This run uses the IHP SG13G2 PDK with a modified .lib file. The gates' delay, capacitance and power values were changed, so the results differ from those of the original IHP SG13G2. The other PDK files (.lef, .gds, wire RC) are unchanged.

## src/rtl/sdram_init_monitor.sv

```systemverilog
// SDRAM init-sequence monitor: decodes the command bus and checks the
// power-up/init order and timing. Optional macro: SDRAM_MON_MODE_CHECK_EN.
module sdram_init_monitor #(
  parameter int          SDRAM_ADDR_WIDTH = 12,
  parameter int          SDRAM_BANK_WIDTH = 2,
  parameter int          T_POWERUP        = 5000,
  parameter int          T_RP             = 2,
  parameter int          T_RFC            = 7,
  parameter int          T_MRD            = 2,
  parameter int          AREF_NUM         = 2,
  parameter logic [11:0] EXP_MODE         = 12'h032
) (
  input  logic                        Sys_clk,
  input  logic                        Rst,
  input  logic [3:0]                  Cmd_bus,
  input  logic [SDRAM_ADDR_WIDTH-1:0] A_addr,
  input  logic [SDRAM_BANK_WIDTH-1:0] Bank_addr,
  input  logic                        Init_done_in,
  output logic [2:0]                  Mon_cmd,
  output logic [3:0]                  Aref_cnt,
  output logic [2:0]                  Mode_cas_lat,
  output logic [2:0]                  Mode_burst_len,
  output logic                        Init_ok,
  output logic                        Init_err,
  output logic [2:0]                  Err_code
);

  localparam logic [2:0] C_NOP  = 3'd0;
  localparam logic [2:0] C_PRE  = 3'd1;
  localparam logic [2:0] C_AREF = 3'd2;
  localparam logic [2:0] C_LMR  = 3'd3;
  localparam logic [2:0] C_ACT  = 3'd4;
  localparam logic [2:0] C_RW   = 3'd5;
  localparam logic [2:0] C_BST  = 3'd6;

  localparam int TMAX0 = (T_RP > T_RFC) ? T_RP : T_RFC;
  localparam int TMAX  = (TMAX0 > T_MRD) ? TMAX0 : T_MRD;
  localparam int TW    = (TMAX > 1) ? $clog2(TMAX + 1) : 1;
  localparam int PW    = (T_POWERUP > 1) ? $clog2(T_POWERUP + 1) : 1;

  typedef enum logic [2:0] {
    S_PWR,
    S_TRP,
    S_AREF,
    S_TRFC,
    S_TMRD,
    S_DONE,
    S_ERR
  } state_t;

  state_t          r_state;
  logic [TW-1:0]   r_timer;
  logic [PW-1:0]   r_pwr_cnt;
  logic [2:0]      r_mon_cmd;
  logic [3:0]      r_aref_cnt;
  logic [2:0]      r_cas;
  logic [2:0]      r_bl;
  logic            r_init_ok;
  logic            r_init_err;
  logic [2:0]      r_err_code;

  logic [2:0]      w_cmd;
  logic            w_nop;
  logic            w_err7;
  logic            w_tmr_last;
  logic            w_aref_few;
  logic [11:0]     w_mode;
  logic            w_mode_bad;
  logic            w_unused;

  assign w_unused = ^{A_addr, Bank_addr};
  assign w_mode   = 12'(A_addr);

  // Decode the sampled command; deselect reads as NOP.
  always_comb begin
    w_cmd = C_NOP;
    if (!Cmd_bus[3]) begin
      case (Cmd_bus[2:0])
        3'b111:  w_cmd = C_NOP;
        3'b010:  w_cmd = C_PRE;
        3'b001:  w_cmd = C_AREF;
        3'b000:  w_cmd = C_LMR;
        3'b011:  w_cmd = C_ACT;
        3'b101:  w_cmd = C_RW;
        3'b100:  w_cmd = C_RW;
        3'b110:  w_cmd = C_BST;
        default: w_cmd = C_NOP;
      endcase
    end
  end

  assign w_nop      = (w_cmd == C_NOP);
  assign w_err7     = Init_done_in || (w_cmd == C_ACT) ||
                      (w_cmd == C_RW) || (w_cmd == C_BST);
  assign w_tmr_last = (r_timer <= TW'(1));
  assign w_aref_few = (int'(r_aref_cnt) < AREF_NUM);

`ifdef SDRAM_MON_MODE_CHECK_EN
  assign w_mode_bad = (w_mode != EXP_MODE) || (Bank_addr != '0);
`else
  assign w_mode_bad = 1'b0 & (^w_mode) & (^EXP_MODE);
`endif

  // Init-sequence FSM with registered outputs; first error is sticky.
  always_ff @(posedge Sys_clk) begin
    if (Rst) begin
      r_state    <= S_PWR;
      r_timer    <= '0;
      r_pwr_cnt  <= '0;
      r_mon_cmd  <= C_NOP;
      r_aref_cnt <= '0;
      r_cas      <= '0;
      r_bl       <= '0;
      r_init_ok  <= 1'b0;
      r_init_err <= 1'b0;
      r_err_code <= '0;
    end else begin
      r_mon_cmd <= w_cmd;
      if ((w_cmd == C_AREF) && (r_aref_cnt != 4'hF))
        r_aref_cnt <= r_aref_cnt + 4'd1;

      case (r_state)
        S_PWR: begin
          if (w_err7) begin
            r_state    <= S_ERR;
            r_init_err <= 1'b1;
            r_err_code <= 3'd7;
          end else if (w_nop) begin
            if (int'(r_pwr_cnt) < T_POWERUP)
              r_pwr_cnt <= r_pwr_cnt + PW'(1);
          end else if ((int'(r_pwr_cnt) < T_POWERUP) ||
                       (w_cmd != C_PRE)) begin
            r_state    <= S_ERR;
            r_init_err <= 1'b1;
            r_err_code <= 3'd1;
          end else if (!A_addr[10]) begin
            r_state    <= S_ERR;
            r_init_err <= 1'b1;
            r_err_code <= 3'd2;
          end else begin
            r_state <= (T_RP > 1) ? S_TRP : S_AREF;
            r_timer <= TW'(T_RP - 1);
          end
        end

        S_TRP: begin
          if (w_err7) begin
            r_state    <= S_ERR;
            r_init_err <= 1'b1;
            r_err_code <= 3'd7;
          end else if (!w_nop) begin
            r_state    <= S_ERR;
            r_init_err <= 1'b1;
            r_err_code <= 3'd3;
          end else if (w_tmr_last) begin
            r_state <= S_AREF;
          end else begin
            r_timer <= r_timer - TW'(1);
          end
        end

        S_AREF: begin
          if (w_err7) begin
            r_state    <= S_ERR;
            r_init_err <= 1'b1;
            r_err_code <= 3'd7;
          end else if (w_cmd == C_AREF) begin
            r_state <= (T_RFC > 1) ? S_TRFC : S_AREF;
            r_timer <= TW'(T_RFC - 1);
          end else if (w_cmd == C_PRE) begin
            if (!A_addr[10]) begin
              r_state    <= S_ERR;
              r_init_err <= 1'b1;
              r_err_code <= 3'd2;
            end else begin
              r_state <= (T_RP > 1) ? S_TRP : S_AREF;
              r_timer <= TW'(T_RP - 1);
            end
          end else if ((w_cmd == C_LMR) && !w_aref_few) begin
            if (w_mode_bad) begin
              r_state    <= S_ERR;
              r_init_err <= 1'b1;
              r_err_code <= 3'd6;
            end else begin
              r_cas   <= A_addr[6:4];
              r_bl    <= A_addr[2:0];
              r_state <= (T_MRD > 1) ? S_TMRD : S_DONE;
              r_timer <= TW'(T_MRD - 1);
            end
          end else if (!w_nop) begin
            r_state    <= S_ERR;
            r_init_err <= 1'b1;
            r_err_code <= 3'd4;
          end
        end

        S_TRFC: begin
          if (w_err7) begin
            r_state    <= S_ERR;
            r_init_err <= 1'b1;
            r_err_code <= 3'd7;
          end else if (!w_nop) begin
            r_state    <= S_ERR;
            r_init_err <= 1'b1;
            r_err_code <= 3'd4;
          end else if (w_tmr_last) begin
            r_state <= S_AREF;
          end else begin
            r_timer <= r_timer - TW'(1);
          end
        end

        S_TMRD: begin
          if (w_err7) begin
            r_state    <= S_ERR;
            r_init_err <= 1'b1;
            r_err_code <= 3'd7;
          end else if (!w_nop) begin
            r_state    <= S_ERR;
            r_init_err <= 1'b1;
            r_err_code <= 3'd5;
          end else if (w_tmr_last) begin
            r_state <= S_DONE;
          end else begin
            r_timer <= r_timer - TW'(1);
          end
        end

        S_DONE: r_init_ok <= 1'b1;

        S_ERR: r_init_ok <= 1'b0;

        default: r_state <= S_ERR;
      endcase
    end
  end

  assign Mon_cmd        = r_mon_cmd;
  assign Aref_cnt       = r_aref_cnt;
  assign Mode_cas_lat   = r_cas;
  assign Mode_burst_len = r_bl;
  assign Init_ok        = r_init_ok;
  assign Init_err       = r_init_err;
  assign Err_code       = r_err_code;

endmodule

```

## config.mk

```make
export PLATFORM = ihp-sg13g2
export DESIGN_NAME = sdram_init_monitor
export DESIGN_NICKNAME = d
export VERILOG_FILES = /design/src/rtl/sdram_init_monitor.sv
export SDC_FILE = /design/constraint.sdc
export NUM_CORES = 1
export LEC_CHECK = 0
export BUFFER_PORTS_ARGS = -buffer_cell sg13g2_buf_2
export CORE_ASPECT_RATIO = 0.9
export CORE_UTILIZATION = 35
export DETAILED_ROUTE_END_ITERATION = 16
export GPL_ROUTABILITY_DRIVEN = 0
export LIB_FILES = /design/modified/sg13g2_stdcell_typ_1p20V_25C.lib
export PLACE_DENSITY = 0.58
export SETUP_SLACK_MARGIN = 0.4
export SLEW_MARGIN = 20
export SYNTH_ARGS = -nofsm -noshare
export SYNTH_HDL_FRONTEND = slang
export SYNTH_SLANG_ARGS = --single-unit
```

## constraint.sdc

```tcl
create_clock -name Sys_clk -period 2.9 [get_ports Sys_clk]
set_input_delay 0.58 -clock Sys_clk [delete_from_list [all_inputs] [get_ports Sys_clk]]
set_output_delay 0.58 -clock Sys_clk [all_outputs]
set_load 0.01 [all_outputs]
```

## ihp-sg13g2_excerpts/config.mk

```make
# Excerpt of ihp-sg13g2/config.mk
# The design's config.mk overrides what is set with ?=.
export DONT_USE_CELLS += \
sg13g2_lgcp_1 \
sg13g2_sighold \
sg13g2_slgcp_1 \
sg13g2_dfrbp_2
export IO_PLACER_V ?= Metal2
export IO_PLACER_H ?= Metal3
export MIN_ROUTING_LAYER    ?= Metal2
export MAX_ROUTING_LAYER    ?= Metal5
```

## ihp-sg13g2_excerpts/tech.lef

```lef
# Excerpt of ihp-sg13g2/lef/sg13g2_tech.lef
LAYER Metal2
  TYPE ROUTING ;
  DIRECTION VERTICAL ;
  PITCH 0.48 ;
  WIDTH 0.20 ;
END Metal2
LAYER Metal3
  TYPE ROUTING ;
  DIRECTION HORIZONTAL ;
  PITCH 0.42 ;
  WIDTH 0.20 ;
END Metal3
LAYER Metal4
  TYPE ROUTING ;
  DIRECTION VERTICAL ;
  PITCH 0.48 ;
  WIDTH 0.20 ;
END Metal4
LAYER Metal5
  TYPE ROUTING ;
  DIRECTION HORIZONTAL ;
  PITCH 0.42 ;
  WIDTH 0.20 ;
END Metal5
# Excerpt of ihp-sg13g2/lef/sg13g2_stdcell.lef
SITE CoreSite
  CLASS CORE ;
  SIZE 0.48 BY 3.78 ;
END CoreSite
```

## ihp-sg13g2_excerpts/setRC.tcl

```tcl
# Excerpt of ihp-sg13g2/setRC.tcl
# kohm/um and pF/um, for estimates until the routed wires are extracted.
set_layer_rc -layer Metal2 -resistance 2.53519E-03 -capacitance 1.69121E-04
set_layer_rc -layer Metal3 -resistance 1.54329E-03 -capacitance 1.82832E-04
set_layer_rc -layer Metal4 -resistance 6.31424E-04 -capacitance 1.66454E-04
set_layer_rc -layer Metal5 -resistance 6.84051E-04 -capacitance 8.57431E-05
set_wire_rc -signal -resistance 2.07259E-03 -capacitance 1.73072E-04
set_wire_rc -clock -resistance 2.48603E-03 -capacitance 1.44812E-04
```

## ihp-sg13g2_excerpts/modified/cells.lib

```liberty
/* modified .lib: these are not the original PDK's values */
/* An excerpt, not the whole library; the values are the modified ones that the flow read. Cells:
   for some kinds of gate, the type with the most instances after synthesis of run 1. It also covers
   part of the worst setup path after synthesis of run 1. Some of that path's arcs have their delay
   table, with only the index points near the path's slews and loads. Further tables are examples,
   with their first few index points only. Other cells, attributes and tables are omitted. */
/* /design/modified/sg13g2_stdcell_typ_1p20V_25C.lib (modified) */
library (sg13g2_stdcell_typ_1p20V_25C) {
  delay_model : table_lookup;
  capacitive_load_unit (1,pf);
  leakage_power_unit : "1pW";
  time_unit : "1ns";
  voltage_unit : "1V";
  nom_voltage : 1.2;
  power_lut_template (POWER_7x7ds1) {
    variable_1 : input_transition_time;
    variable_2 : total_output_net_capacitance;
  }
  lu_table_template (TIMING_DELAY_7x7ds1) {
    variable_1 : input_net_transition;
    variable_2 : total_output_net_capacitance;
  }
  power_lut_template (passive_POWER_7x1ds1) {
    variable_1 : input_transition_time;
  }
  cell (sg13g2_a21oi_1) {
    area : 9.072;
    cell_leakage_power : 113.332;
    pin (Y) {
      direction : "output";
      function : "!((A1*A2)+B1)";
    }
    pin (A1) {
      direction : "input";
      capacitance : 0.002381;
    }
    pin (A2) {
      direction : "input";
      capacitance : 0.0024091;
    }
    pin (B1) {
      direction : "input";
      capacitance : 0.00227385;
    }
  }
  cell (sg13g2_a21oi_2) {
    area : 14.5152;
    pin (Y) {
      direction : "output";
      function : "!((A1*A2)+B1)";
      timing () {
        related_pin : "A2";
        timing_sense : negative_unate;
        timing_type : combinational;
        cell_rise (TIMING_DELAY_7x7ds1) {
          index_1 ("0.0186, 0.0966, 0.174");
          index_2 ("0.001, 0.0468, 0.078");
          values ( \
            "0.0560949, 0.204295, 0.303658", \
            "0.0864035, 0.240742, 0.340244", \
            "0.103989, 0.27136, 0.37188" \
          );
        }
      }
    }
    pin (A1) {
      direction : "input";
      capacitance : 0.0045923;
    }
    pin (A2) {
      direction : "input";
      capacitance : 0.00480342;
    }
    pin (B1) {
      direction : "input";
      capacitance : 0.00445569;
    }
  }
  cell (sg13g2_and2_1) {
    area : 9.072;
    cell_leakage_power : 172.013;
    pin (X) {
      direction : "output";
      function : "(A*B)";
    }
    pin (A) {
      direction : "input";
      capacitance : 0.0019832;
    }
    pin (B) {
      direction : "input";
      capacitance : 0.00197817;
    }
  }
  cell (sg13g2_and4_1) {
    area : 14.5152;
    pin (X) {
      direction : "output";
      function : "(A*B*C*D)";
      timing () {
        related_pin : "D";
        timing_sense : positive_unate;
        timing_type : combinational;
        cell_rise (TIMING_DELAY_7x7ds1) {
          index_1 ("0.0186, 0.0966");
          index_2 ("0.001, 0.0234, 0.039");
          values ( \
            "0.143859, 0.22919, 0.276083", \
            "0.172648, 0.258373, 0.305135" \
          );
        }
      }
    }
    pin (A) {
      direction : "input";
      capacitance : 0.00184842;
    }
    pin (B) {
      direction : "input";
      capacitance : 0.00194672;
    }
    pin (C) {
      direction : "input";
      capacitance : 0.00194313;
    }
    pin (D) {
      direction : "input";
      capacitance : 0.00194934;
    }
  }
  cell (sg13g2_buf_1) {
    area : 7.2576;
    cell_leakage_power : 72.8092;
    pin (X) {
      direction : "output";
      function : "A";
    }
    pin (A) {
      direction : "input";
      capacitance : 0.00235393;
    }
  }
  cell (sg13g2_buf_8) {
    area : 23.5872;
    pin (X) {
      direction : "output";
      function : "A";
      timing () {
        related_pin : "A";
        timing_sense : positive_unate;
        timing_type : combinational;
        cell_rise (TIMING_DELAY_7x7ds1) {
          index_1 ("0.0186, 0.0966");
          index_2 ("0.001, 0.1872, 0.312");
          values ( \
            "0.0536356, 0.123563, 0.165675", \
            "0.0899314, 0.160987, 0.202956" \
          );
        }
      }
    }
    pin (A) {
      direction : "input";
      capacitance : 0.00890841;
    }
  }
  cell (sg13g2_dfrbpq_1) {
    area : 48.9888;
    cell_leakage_power : 301.204;
    pin (Q) {
      direction : "output";
      function : "IQ";
      timing () {
        related_pin : "CLK";
        timing_sense : non_unate;
        timing_type : rising_edge;
        cell_rise (TIMING_DELAY_7x7ds1) {
          index_1 ("0.0186, 0.0966");
          index_2 ("0.001, 0.0234, 0.039");
          values ( \
            "0.142244, 0.201616, 0.241034", \
            "0.176434, 0.236329, 0.275852" \
          );
        }
      }
    }
    pin (CLK) {
      direction : "input";
      capacitance : 0.00304665;
      internal_power () {
        rise_power (passive_POWER_7x1ds1) {
          index_1 ("0.0186, 0.0966");
          values ( \
            "0.0197738, 0.0190823" \
          );
        }
      }
    }
    pin (D) {
      direction : "input";
      capacitance : 0.00156158;
    }
    pin (RESET_B) {
      direction : "input";
      capacitance : 0.00559533;
    }
    ff (IQ,IQN) {
      clear : "RESET_B'";
      clocked_on : "CLK";
      next_state : "D";
    }
  }
  cell (sg13g2_inv_1) {
    area : 5.4432;
    cell_leakage_power : 67.4134;
    pin (Y) {
      direction : "output";
      function : "!(A)";
      timing () {
        related_pin : "A";
        timing_sense : negative_unate;
        timing_type : combinational;
        cell_rise (TIMING_DELAY_7x7ds1) {
          index_1 ("0.0186, 0.0966, 0.174");
          index_2 ("0.001, 0.0234");
          values ( \
            "0.0199478, 0.08235", \
            "0.0386384, 0.123558", \
            "0.0479755, 0.156199" \
          );
        }
      }
    }
    pin (A) {
      direction : "input";
      capacitance : 0.0025807;
    }
  }
  cell (sg13g2_mux2_1) {
    area : 18.144;
    cell_leakage_power : 172.437;
    pin (X) {
      direction : "output";
      function : "(!S*A0)+(S*A1)";
      timing () {
        related_pin : "A0";
        timing_sense : positive_unate;
        timing_type : combinational;
        cell_rise (TIMING_DELAY_7x7ds1) {
          index_1 ("0.0186, 0.0966, 0.174");
          index_2 ("0.001, 0.0234, 0.039");
          values ( \
            "0.0839835, 0.159055, 0.206242", \
            "0.121735, 0.19716, 0.24445", \
            "0.147425, 0.2238, 0.271242" \
          );
        }
      }
    }
    pin (A0) {
      direction : "input";
      capacitance : 0.00216883;
    }
    pin (A1) {
      direction : "input";
      capacitance : 0.00225;
    }
    pin (S) {
      direction : "input";
      capacitance : 0.00393924;
    }
  }
  cell (sg13g2_nand2_1) {
    area : 7.2576;
    cell_leakage_power : 96.6823;
    pin (Y) {
      direction : "output";
      function : "!(A*B)";
      internal_power () {
        related_pin : "B";
        rise_power (POWER_7x7ds1) {
          index_1 ("0.0186, 0.0966, 0.174");
          index_2 ("0.001, 0.0234");
          values ( \
            "0.00312658, 0.00336306", \
            "0.00288207, 0.00314487", \
            "0.00306854, 0.00304603" \
          );
        }
      }
    }
    pin (A) {
      direction : "input";
      capacitance : 0.00308795;
    }
    pin (B) {
      direction : "input";
      capacitance : 0.00318659;
    }
  }
  cell (sg13g2_nand3_1) {
    area : 9.072;
    pin (Y) {
      direction : "output";
      function : "!(A*B*C)";
      timing () {
        related_pin : "A";
        timing_sense : negative_unate;
        timing_type : combinational;
        cell_fall (TIMING_DELAY_7x7ds1) {
          index_1 ("0.0186, 0.0966");
          index_2 ("0.001, 0.0234, 0.039");
          values ( \
            "0.0351437, 0.144194, 0.218645", \
            "0.0555365, 0.173665, 0.248539" \
          );
        }
      }
    }
    pin (A) {
      direction : "input";
      capacitance : 0.00308135;
    }
    pin (B) {
      direction : "input";
      capacitance : 0.00322015;
    }
    pin (C) {
      direction : "input";
      capacitance : 0.00318771;
    }
  }
  cell (sg13g2_nor2_1) {
    area : 7.2576;
    cell_leakage_power : 67.168;
    pin (Y) {
      direction : "output";
      function : "!(A+B)";
    }
    pin (A) {
      direction : "input";
      capacitance : 0.00264539;
    }
    pin (B) {
      direction : "input";
      capacitance : 0.00253958;
    }
  }
  cell (sg13g2_nor2_2) {
    area : 10.8864;
    pin (Y) {
      direction : "output";
      function : "!(A+B)";
      timing () {
        related_pin : "B";
        timing_sense : negative_unate;
        timing_type : combinational;
        cell_rise (TIMING_DELAY_7x7ds1) {
          index_1 ("0.0186, 0.0966");
          index_2 ("0.001, 0.0234");
          values ( \
            "0.0298185, 0.0953445", \
            "0.0495215, 0.127912" \
          );
        }
      }
    }
    pin (A) {
      direction : "input";
      capacitance : 0.00504889;
    }
    pin (B) {
      direction : "input";
      capacitance : 0.00487576;
    }
  }
  cell (sg13g2_o21ai_1) {
    area : 9.072;
    cell_leakage_power : 78.5168;
    pin (Y) {
      direction : "output";
      function : "!((A1+A2)*B1)";
      timing () {
        related_pin : "A1";
        timing_sense : negative_unate;
        timing_type : combinational;
        cell_rise (TIMING_DELAY_7x7ds1) {
          index_1 ("0.0186, 0.0966");
          index_2 ("0.001, 0.0234");
          values ( \
            "0.0741941, 0.248226", \
            "0.105837, 0.284196" \
          );
        }
      }
      internal_power () {
        related_pin : "B1";
        rise_power (POWER_7x7ds1) {
          index_1 ("0.0186, 0.0966, 0.174");
          index_2 ("0.001, 0.0234");
          values ( \
            "0.00176066, 0.00229458", \
            "0.00160122, 0.0020492", \
            "0.00175537, 0.00189881" \
          );
        }
      }
    }
    pin (A1) {
      direction : "input";
      capacitance : 0.00340527;
    }
    pin (A2) {
      direction : "input";
      capacitance : 0.00337401;
    }
    pin (B1) {
      direction : "input";
      capacitance : 0.00324173;
    }
  }
  cell (sg13g2_or2_1) {
    area : 9.072;
    cell_leakage_power : 127.533;
    pin (X) {
      direction : "output";
      function : "(A+B)";
      timing () {
        related_pin : "A";
        timing_sense : positive_unate;
        timing_type : combinational;
        cell_rise (TIMING_DELAY_7x7ds1) {
          index_1 ("0.0186, 0.0966");
          index_2 ("0.001, 0.0234");
          values ( \
            "0.0349474, 0.0758514", \
            "0.0579888, 0.0992174" \
          );
        }
      }
    }
    pin (A) {
      direction : "input";
      capacitance : 0.00234531;
    }
    pin (B) {
      direction : "input";
      capacitance : 0.00218226;
    }
  }
  cell (sg13g2_tiehi) {
    area : 7.2576;
    cell_leakage_power : 39.4849;
    pin (L_HI) {
      direction : "output";
      function : "1";
    }
  }
  cell (sg13g2_xor2_1) {
    area : 14.5152;
    cell_leakage_power : 166.335;
    pin (X) {
      direction : "output";
      function : "(A^B)";
      timing () {
        related_pin : "A";
        timing_sense : non_unate;
        timing_type : combinational;
        cell_rise (TIMING_DELAY_7x7ds1) {
          index_1 ("0.0186, 0.0966, 0.174");
          index_2 ("0.001, 0.0234");
          values ( \
            "0.0434574, 0.141094", \
            "0.0646313, 0.165588", \
            "0.077589, 0.186206" \
          );
        }
      }
    }
    pin (A) {
      direction : "input";
      capacitance : 0.00557291;
    }
    pin (B) {
      direction : "input";
      capacitance : 0.00498154;
    }
  }
}
```

# results with the modified .lib
# The excerpt's cells in the synthesized netlist of run 1
synth_cell_usage:
  columns: ["cell_type", "n", "area_um2"]
  rows:
  - ["dfrbpq_1", 37, 1812.6]
  - ["nand2_1", 35, 254.0]
  - ["nor2_1", 28, 203.2]
  - ["o21ai_1", 26, 235.9]
  - ["a21oi_1", 20, 181.4]
  - ["nand3_1", 14, 127.0]
  - ["inv_1", 12, 65.3]
  - ["and2_1", 8, 72.6]
  - ["buf_1", 8, 58.1]
  - ["xor2_1", 7, 101.6]
  - ["or2_1", 6, 54.4]
  - ["and4_1", 5, 72.6]
  - ["buf_8", 3, 70.8]
  - ["mux2_1", 2, 36.3]
  - ["a21oi_2", 2, 29.0]
  - ["nor2_2", 1, 10.9]
  - ["tiehi", 1, 7.3]
  - ["types not in the excerpt (14)", 68, 763.6]
  - ["total", 283, 4156.5]

# Worst setup path after synthesis of run 1, arc by arc
# Ideal clock, no wire load.
synth_launch:
  path_kind: "input -> register"
  input_arrival_ns: 0.5800
synth_path_arcs:
  columns: ["cell_type", "pins", "edge_in_out", "input_slew_ns", "fanout", "load_cap_pF", "cell_delay_ns", "t_out_ns"]
  rows:
  - ["buf_8", "A -> X", "rise -> rise", 0.0000, 10, 0.0262, 0.0544, 0.6344]
  - ["nand3_1", "A -> Y", "rise -> fall", 0.0247, 2, 0.0078, 0.0700, 0.7044]
  - ["a21oi_2", "A2 -> Y", "fall -> rise", 0.0707, 9, 0.0229, 0.1491, 0.8536]
  - ["and3_1", "A -> X", "rise -> rise", 0.1342, 1, 0.0091, 0.1654, 1.0190]
  - ["buf_8", "A -> X", "rise -> rise", 0.0591, 6, 0.0202, 0.0798, 1.0988]
  - ["and4_1", "D -> X", "rise -> rise", 0.0245, 2, 0.0098, 0.1797, 1.2784]
  - ["a21oi_2", "A2 -> Y", "rise -> fall", 0.0671, 1, 0.0048, 0.0732, 1.3516]
  - ["nor2_2", "B -> Y", "fall -> rise", 0.0466, 1, 0.0016, 0.0386, 1.3903]
synth_capture:
  t_arrival_ns: 1.3903
  required_time_ns: 2.7914
  path_slack_ns: 1.4011

# results with the modified .lib
==> results of run 1 <==
## metrics by stage
step           area [sq um]   util  setup WS, ns  instances  total power, uW
6_report               4810  0.429          1.23        363             1860
5_1_grt                4810  0.429          1.10        363             1920
4_1_cts                4810  0.429          1.25        363             1870
3_5_place_dp           4650  0.415          1.02        351             1550
3_3_place_gp           4650  0.415          1.02        351             1550
2_1_floorplan          4420      -          1.40        319             1490
## power groups by stage
stage	Combinational, uW	Clock [uW]	Sequential (uW)
after detailed placement	208	0	1340
after floorplan	153	0	1330
after global routing	234	355	1330
after global placement	208	0	1340
final	212	324	1320
after CTS	209	333	1320
## worst min path at each step
stage	start	to	depth (start not counted)
final	Mode_burst_len[0]$_SDFFE_PP0P_	Mode_burst_len[0]$_SDFFE_PP0P_	2
after global routing	Mode_burst_len[0]$_SDFFE_PP0P_	Mode_burst_len[0]$_SDFFE_PP0P_	2
after CTS	Mode_cas_lat[0]$_SDFFE_PP0P_	Mode_cas_lat[0]$_SDFFE_PP0P_	2
after detailed placement	Mode_burst_len[1]$_SDFFE_PP0P_	Mode_burst_len[1]$_SDFFE_PP0P_	2
after global placement	Mode_cas_lat[0]$_SDFFE_PP0P_	Mode_cas_lat[0]$_SDFFE_PP0P_	2
after floorplan	r_pwr_cnt[2]$_SDFFE_PP0P_	r_pwr_cnt[2]$_SDFFE_PP0P_	2
## cell type report
cell class | count | share of cell area
Multi-Input combinational cell | 220 | 0.442
Clock buffer | 12 | 0.0328
Inverter | 12 | 0.0136
Sequential cell | 37 | 0.377
Timing Repair Buffer | 45 | 0.0796
Tie cell | 37 | 0.0558
## layout by cell type, fill, tap and decap left out
master	count
nand3_1	14
xnor2_1	6
a22oi_1	8
o21ai_1	26
buf_2	34
inv_1	12
nor2_2	1
nand2b_1	8
a221oi_1	6
nor3_1	11
buf_4	9
a21oi_2	2
nand4_1	6
and4_1	5
a21oi_1	20
or4_1	2
buf_1	14
nor3_2	2
mux2_1	2
and2_1	8
and3_1	4
or3_1	2
dfrbpq_1	37
nor2b_1	7
xor2_1	7
tiehi	37
nand2_1	35
nand3b_1	1
or2_1	6
nor2_1	28
nor4_1	3
## cell families after synthesis
kind of cell / after synthesis
DFF: 37
and+or+nand+nor: 143
buffers and inverters: 25
xor gates and xnor gates: 13
muxes: 2
other: 1
AOI/OAI and AO/OA: 62
## synthesized netlist by cell type, types with 4 or more instances
cell,count,share of area
nand2b_1,8,0.017
and3_1,4,0.012
or2_1,6,0.013
nand3_1,14,0.031
inv_1,12,0.016
nor2_1,28,0.049
xnor2_1,6,0.021
o21ai_1,26,0.057
nand2_1,35,0.061
nand4_1,6,0.016
nor2b_1,7,0.015
and4_1,5,0.017
a221oi_1,6,0.021
nor3_1,11,0.024
dfrbpq_1,37,0.44
a22oi_1,8,0.021
a21oi_1,20,0.044
xor2_1,7,0.024
buf_1,8,0.014
and2_1,8,0.017
## worst reg2reg max path: stages, from the launching register on
cell and delay, ns:
dfrbpq_1 0.20, or4_1 0.14, a22oi_1 0.33, and3_1 0.31, and4_1 0.23, a21oi_2 0.08, nor2_2 0.04
## layer usage
layer | part of all wire | track usage | wire length (microns)
Metal4 | 0.022 | 0 | 178
Metal3 | 0.49 | 0.101 | 3980
Metal2 | 0.49 | 0.129 | 4010
Metal5 | 0 | 0 | 0
## flip-flops by register name (all words and copies together) (netlist names), 3 cells and up
name / cells
Mon_cmd: 3
r_state: 3
Err_code: 3
Aref_cnt: 4
r_pwr_cnt: 13
r_timer: 3
Mode_cas_lat: 3
Mode_burst_len: 3
==> results.sh, run 1 <==
export IMPL_p_int_uw=1590
export IMPL_ir_drop_v=0.00299
export IMPL_syn_area_per_cell_sq_um=14.7
export IMPL_fillCellCount=733
export IMPL_start_util=0.370
export IMPL_setup_viol=0
export IMPL_synth_xor_xnor_area_share=0.0454
export IMPL_cp_arrival_ns=1.78
export IMPL_io_buffers=31
export IMPL_r2r_slack_ns=1.45
export IMPL_via_count=2134
export IMPL_post_drt_via_cell_ratio=5.88
export IMPL_cp_buffers_inverters=3
export IMPL_grt_first_pass_wirelength_microns=13300
export IMPL_rsz0062_at_grt="no"
export IMPL_cts_made_buffers=9
export IMPL_drive_gt1_frac=0.132
export IMPL_crit_chain="buf_2 > buf_1 > nand3_1 > a21oi_2 > buf_1 > and3_1 > and4_1 > a21oi_2 > nor2_2"
export IMPL_cts_resized=0
export IMPL_ys_ff_latch=37
export IMPL_ys_flop_type="dfrbpq_1"
export IMPL_clock_skew_ns=0.00551
export IMPL_slew_violations=0
export IMPL_pwr_share_clk=0.174
export IMPL_switchingPower_uw=270
export IMPL_root_buffer="buf_4"
export IMPL_final_seq_area_sq_um=1810
export IMPL_syn_area_sq_um=4160
export IMPL_ioPinCount=39
export IMPL_setup_tns_final_ns=0
export IMPL_worstReg2RegStart="r_pwr_cnt[3]$_SDFFE_PP0P_"
export IMPL_cpPeakStageDelay_ns=0.23
export IMPL_hpwl_microns=6190
export IMPL_crit_type="in -> reg"
export IMPL_grt_usage=0.0570
export IMPL_worstPathMaxFanout=8
export IMPL_drtIter0Drc=94
export IMPL_tap_cells=0
export IMPL_worstSetupStartpointType="input port"
export IMPL_num_rows=26
export IMPL_period_minus_slack_ns=1.67
export IMPL_critical_path_top_delay_family="simple AND/OR/NAND/NOR gates"
export IMPL_cts_clk_slew_worst_paths_ns=0.04
export IMPL_area_growth_pct=15.8
export IMPL_cts_hold_fix_buffers=0
export IMPL_synthSimpleGateAreaFrac=0.308
export IMPL_synth_compound_area_frac=0.149
export IMPL_dr_pass1_iters=4
export IMPL_r2r_end="r_pwr_cnt[12]$_SDFFE_PP0P_"
export IMPL_worstMarginPinSlew_ns=0.422
export IMPL_cp_depth=9
export IMPL_drc=0
export IMPL_end_kind="flop"
export IMPL_max_cap_violations=0
export IMPL_antenna_found_initial=0
export IMPL_swShare=0.145
export IMPL_clock_path_buffers=2
export IMPL_drv_fanout=0
export IMPL_required_ns=3.02
export IMPL_rr_worst_depth=6
export IMPL_cts_setup_buffers=0
export IMPL_n_antenna_cell=0
export IMPL_min_path_type="reg -> reg"
export IMPL_finalCritPeriodShare=0.574
export IMPL_wl_per_cell_microns=22.5
export IMPL_core_area_sq_um=11200
export IMPL_muxShareOfSynthArea=0.00873
export IMPL_fmax_mhz=600
export IMPL_yosysWarnings=1
export IMPL_multiInputGateArea_sq_um=2120
export IMPL_h_tree_depth=3
export IMPL_crit_end="r_pwr_cnt[12]$_SDFFE_PP0P_"
export IMPL_p_per_area_nw_per_um2=387
export IMPL_yosysSeqAreaShare=0.436
export IMPL_grt_pass1_vias=2255
export IMPL_leakagePower_uw=0.284
export IMPL_synth_comb_area_leader="simple AND/OR/NAND/NOR gates"
export IMPL_critical_path_startpoint="Cmd_bus[1]"
export IMPL_cp_slowest_cell="and3_1"
export IMPL_yosysUniqueCellTypes=31
export IMPL_fp_dieH_microns=138
export IMPL_seq_power_share=0.712
export IMPL_postRouteAntennaNets=0
export IMPL_die_w_microns=150
export IMPL_grt_max_degree=9
export IMPL_insertion_delay_ns=0.23
export IMPL_hold_viol=0
export IMPL_outcome="completed"
export IMPL_nets=383
export IMPL_holdWs_ns=0.279
export IMPL_combPwrFrac=0.114
export IMPL_cts_sinks=37
export IMPL_postRouteWirelength_microns=8170
export IMPL_die_area_sq_um=20700
export IMPL_overflow=0
export IMPL_synthCells=283
export IMPL_slew_headroom=0.832
export IMPL_cts_tree="done"
Note: power is estimated with default switching activity, not from simulation.
==> run 2, diff against run 1 <==
clock period = 1.7 ns   (was 2.9 ns; I/O delays follow)
# results with the modified .lib
==> run 2 against run 1 <==
  * Sequential cell count stayed put
  * Clock skew is 0.0094 ns higher
  * Critical path depth is 1 lower
  * Sequential share of layout area is 0.96 points lower
  * Wire length hardly changed
  * Power is 72% higher
  * Clock power is 71% higher
  * First-iteration DRC count is 76% higher
  * Global-route usage is 0.17 points lower
  * Die area stayed put
  * Largest cell class unchanged
  * Highest routed layer is now Metal5
==> results.sh, run 2 (synthesis gave the netlist of run 1 again) <==
export IMPL_required_ns=1.80
export IMPL_leakagePower_uw=0.281
export IMPL_drv_fanout=0
export IMPL_p_per_area_nw_per_um2=648
export IMPL_hold_viol=0
export IMPL_num_rows=26
export IMPL_nets=394
export IMPL_slew_headroom=0.891
export IMPL_grt_pass1_vias=2212
export IMPL_end_kind="flop"
export IMPL_postRouteAntennaNets=0
export IMPL_wl_per_cell_microns=21.8
export IMPL_cp_arrival_ns=1.32
export IMPL_setup_viol=0
export IMPL_final_setup_worst_slack_ns=0.483
export IMPL_grt_first_pass_wirelength_microns=13000
export IMPL_dr_pass1_iters=4
export IMPL_ioPinCount=39
export IMPL_layout_common_cells="38 x buf_2, 37 x tiehi, 36 x dfrbpq_1, 35 x nand2_1, 28 x nor2_1"
export IMPL_multiInputGateArea_sq_um=2160
export IMPL_cts_clk_slew_worst_paths_ns=0.05
export IMPL_cts_tree="done"
export IMPL_postRouteWirelength_microns=8160
export IMPL_outcome="completed"
export IMPL_worstSetupStartpointType="input port"
export IMPL_worstPathMaxFanout=8
export IMPL_clock_skew_ns=0.0149
export IMPL_antenna_found_initial=0
export IMPL_fmax_mhz=822
export IMPL_die_w_microns=150
export IMPL_dpl_instance_area_sq_um=4680
export IMPL_io_buffers=31
export IMPL_final_seq_area_sq_um=1810
export IMPL_post_drt_via_cell_ratio=5.73
export IMPL_die_area_sq_um=20700
export IMPL_fp_dieH_microns=138
export IMPL_drive_gt1_frac=0.163
export IMPL_hpwl_microns=6180
export IMPL_drc=0
export IMPL_insertion_delay_ns=0.23
export IMPL_via_count=2142
export IMPL_ir_drop_v=0.00684
export IMPL_start_util=0.370
export IMPL_cts_hold_fix_buffers=0
export IMPL_drtIter0Drc=165
export IMPL_setup_tns_final_ns=0
export IMPL_clock_path_buffers=2
export IMPL_grt_max_degree=9
export IMPL_core_area_sq_um=11200
export IMPL_min_path_type="in -> reg"
export IMPL_rsz0062_at_grt="yes"
export IMPL_cts_sinks=37
export IMPL_root_buffer="buf_4"
export IMPL_finalInstanceArea_sq_um=4940
export IMPL_max_cap_violations=0
export IMPL_cts_made_buffers=9
export IMPL_worstMarginPinSlew_ns=0.272
export IMPL_slew_violations=0
export IMPL_tap_cells=0
export IMPL_crit_type="in -> reg"
export IMPL_period_minus_slack_ns=1.22
export IMPL_final_core_util=0.440
export IMPL_area_growth_pct=18.9
export IMPL_n_antenna_cell=0
export IMPL_place_ws_ns=0.228
export IMPL_top_register="r_pwr_cnt"
export IMPL_largest_reg_flops=13
export IMPL_overflow=0
export IMPL_grt_usage=0.0553
export IMPL_finalCritPeriodShare=0.716
export IMPL_fillCellCount=724
export IMPL_mostFrequentLayoutCell="buf_2"
export IMPL_h_tree_depth=3
==> run 2: changes by cell type in the layout (fill, tap and decap cells not counted), sizes merged <==
cell,delta
buf,+11
==> run 2: cell type report <==
type,instances,area share
Clock buffer,12,0.0319
Inverter,12,0.0132
Multi-Input combinational cell,220,0.437
Sequential cell,37,0.367
Tie cell,37,0.0543
Timing Repair Buffer,56,0.0965
==> run 2: critical path: stages <==
cell and delay [ns]:
buf_2 0.09, or2_1 0.07, buf_1 0.14, mux2_2 0.19, nor2b_2 0.16, o21ai_1 0.07, a221oi_1 0.13, o21ai_1 0.12
==> run 2: final timing paths <==
check                                     from                      endpoint  slack [ns]  depth (start not counted)
setup / recovery                    Cmd_bus[2]      Err_code[1]$_SDFFE_PP0P_        0.48                          8
hold / removal                      Cmd_bus[3]         Mon_cmd[1]$_SDFF_PP0_        0.26                          2
setup reg to reg       r_state[1]$_SDFFE_PP0P_     r_pwr_cnt[8]$_SDFFE_PP0P_        0.50                          7
hold reg to reg   Mode_cas_lat[2]$_SDFFE_PP0P_  Mode_cas_lat[2]$_SDFFE_PP0P_        0.28                          2
==> run 2: layer usage <==
layer	track usage	wire [microns]	up-vias
Metal5	0	37	-
Metal4	0	278	3
Metal3	0.102	3890	58
Metal2	0.120	3960	922
Metal1	-	-	1159
==> run 2: repair_timing <==
item,in CTS,in global routing
pin swaps,1,8
resized for setup,1,10
endpoints found under the setup margin,3,17
setup buffers,0,8
==> run 2: power by group <==
part | switching, uW | internal (uW)
Clock | 227 | 328
Combinational | 211 | 180
Sequential | 29.7 | 2230
Total | 467 | 2730
==> run 2: through the flow <==
stage / total power, uW / cells / hold WS (ns)
6_report: 3200 / 374 / 0.261
5_1_grt: 3300 / 374 / 0.243
4_1_cts: 3190 / 366 / 0.251
3_5_place_dp: 2640 / 354 / 0.270
3_3_place_gp: 2640 / 354 / 0.263
2_1_floorplan: 2540 / 319 / 0.260
==> run 3, diff against run 2 <==
clock period = 1.2 ns   (was 1.7 ns; I/O delays follow)
# results with the modified .lib
==> run 3 against run 2 <==
  * Setup slack worse by 0.42 ns
  * Count of clock-buffer cells in the layout unchanged
  * Core utilization rose by 9.0 points
  * Sequential cell count stayed put
  * Clock skew fell by 0.0083 ns
  * Hold slack got worse by 0.086 ns
  * Global-route usage grew 0.65 points
  * Combinational power is 95% higher
  * Highest routed layer unchanged
==> results.sh, run 3 (synthesis gave the netlist of run 1 again) <==
export IMPL_fp_dieH_microns=138
export IMPL_min_path_type="in -> reg"
export IMPL_overflow=0
export IMPL_end_kind="flop"
export IMPL_fmax_mhz=876
export IMPL_h_tree_depth=3
export IMPL_insertion_delay_ns=0.22
export IMPL_slew_headroom=0.888
export IMPL_grtUsagemetal2=0.148
export IMPL_post_drt_via_cell_ratio=5.45
export IMPL_grt_pass1_vias=2500
export IMPL_ir_drop_v=0.00812
export IMPL_core_area_sq_um=11200
export IMPL_hold_viol=0
export IMPL_mostFrequentLayoutCell="buf_1"
export IMPL_grtUsagemetal4=0
export IMPL_wl_per_cell_microns=20.3
export IMPL_worstPathMaxFanout=6
export IMPL_cts_sinks=37
export IMPL_cp_slowest_cell="dfrbpq_2"
export IMPL_area_growth_pct=43.3
export IMPL_grt_usage=0.0618
export IMPL_n_antenna_cell=0
export IMPL_drtIter0Drc=122
export IMPL_antenna_found_initial=0
export IMPL_largest_reg_flops=13
export IMPL_worstMarginPinSlew_ns=0.280
export IMPL_hpwl_microns=6640
export IMPL_top_register="r_pwr_cnt"
export IMPL_cpPeakStageDelay_ns=0.17
export IMPL_critical_path_top_delay_family="compound AO/OA/AOI/OAI gates"
export IMPL_cp_buffers_inverters=1
export IMPL_nets=476
export IMPL_worstSetupStartpointType="flop"
export IMPL_crit_type="reg -> reg"
export IMPL_clock_path_buffers=2
export IMPL_postRouteAntennaNets=0
export IMPL_grt_first_pass_wirelength_microns=14700
export IMPL_grtUsagemetal3=0.103
export IMPL_totalPowerFinal_uw=4760
export IMPL_finalCritPeriodShare=0.951
export IMPL_die_w_microns=150
export IMPL_postRouteWirelength_microns=9250
export IMPL_start_util=0.370
export IMPL_via_count=2487
export IMPL_slew_violations=0
export IMPL_rsz0062_at_grt="yes"
export IMPL_leakagePower_uw=0.251
export IMPL_top_usage_layer="Metal2"
export IMPL_drv_fanout=0
export IMPL_setup_viol=0
export IMPL_tap_cells=0
export IMPL_clock_skew_ns=0.00658
export IMPL_die_area_sq_um=20700
export IMPL_ioPinCount=39
export IMPL_io_buffers=31
export IMPL_layout_common_cells="83 x buf_1, 40 x buf_2, 37 x tiehi, 32 x nand2_1, 26 x o21ai_1"
export IMPL_max_cap_violations=0
export IMPL_final_setup_worst_slack_ns=0.0584
export IMPL_cts_clk_slew_worst_paths_ns=0.04
export IMPL_grt_max_degree=9
export IMPL_p_per_area_nw_per_um2=798
export IMPL_drc=0
export IMPL_cp_arrival_ns=1.25
export IMPL_drive_gt1_frac=0.261
export IMPL_cts_tree="done"
export IMPL_outcome="completed"
export IMPL_required_ns=1.31
export IMPL_period_minus_slack_ns=1.14
export IMPL_root_buffer="buf_4"
export IMPL_crit_chain="and4_1 > a22oi_1 > buf_2 > o21ai_1 > a22oi_1 > o21ai_1 > a21oi_1"
export IMPL_cts_made_buffers=9
export IMPL_num_rows=26
export IMPL_place_ws_ns=-0.0826
export IMPL_dr_pass1_iters=5
-- run 3: cell count changes in the layout (fill, tap and decap cells not counted), moves of 4 or more --
cell	delta
buf_1	+63
buf_8	+15
dfrbpq_1	-15
dfrbpq_2	+15
nor2_1	-7
nor2_2	+7
a21oi_1	-4
a21oi_2	+4
and3_1	-4
and3_2	+4
-- run 3: timing repair --
action                                 CTS  global route
setup buffers                           28             7
endpoints found under the hold margin    0             0
setup endpoints to repair               37            37
gates resized for setup                 41            30
pin swaps                               30            26
hold buffers                             0             0
-- run 3: final cells by class --
class	count	area, sq um
Tie cell	37	269
Fill cell	674	5270
Sequential cell	37	1840
Clock buffer	12	158
Multi-Input combinational cell	220	2250
Timing Repair Buffer	138	1370
Inverter	12	72.6
-- run 3: final timing paths --
kind | from | endpoint | slack (ns) | cells after the start
worst min register to register | Mode_cas_lat[0]$_SDFFE_PP0P_ | Mode_cas_lat[0]$_SDFFE_PP0P_ | 0.28 | 2
worst max register to register | r_pwr_cnt[7]$_SDFFE_PP0P_ | Err_code[0]$_SDFFE_PP0P_ | 0.06 | 7
worst max-delay path | r_pwr_cnt[7]$_SDFFE_PP0P_ | Err_code[0]$_SDFFE_PP0P_ | 0.06 | 7
worst min-delay path | A_addr[2] | Mode_burst_len[2]$_SDFFE_PP0P_ | 0.18 | 3
-- run 3: per-layer routing --
metal / wire length, microns / part of all wire
Metal4: 451 / 0.049
Metal5: 24 / 0.0026
Metal2: 4720 / 0.51
Metal3: 4050 / 0.44
-- run 3: metrics by stage --
stage | hold slack [ns] | TNS (ns) | utilization | cell area [sq um] | cells
5_1_grt | 0.149 | -0.0461 | 0.531 | 5960 | 456
6_report | 0.175 | 0 | 0.531 | 5960 | 456
3_3_place_gp | 0.264 | -0.534 | 0.458 | 5150 | 409
3_5_place_dp | 0.268 | -0.769 | 0.458 | 5150 | 409
2_1_floorplan | 0.260 | 0 | - | 4460 | 319
4_1_cts | 0.164 | 0 | 0.512 | 5740 | 449
-- run 3: where the power goes --
group          switching [uW]  internal [uW]  total (uW)
sequential               49.6           3170        3220
clock                     312            465         777
combinational             345            417         762
total                     707           4050        4760
-- run 3: worst min-delay path, cell delays in order --
cell	delay, ns
buf_2	0.05
nand2_1	0.02
a21oi_1	0.05
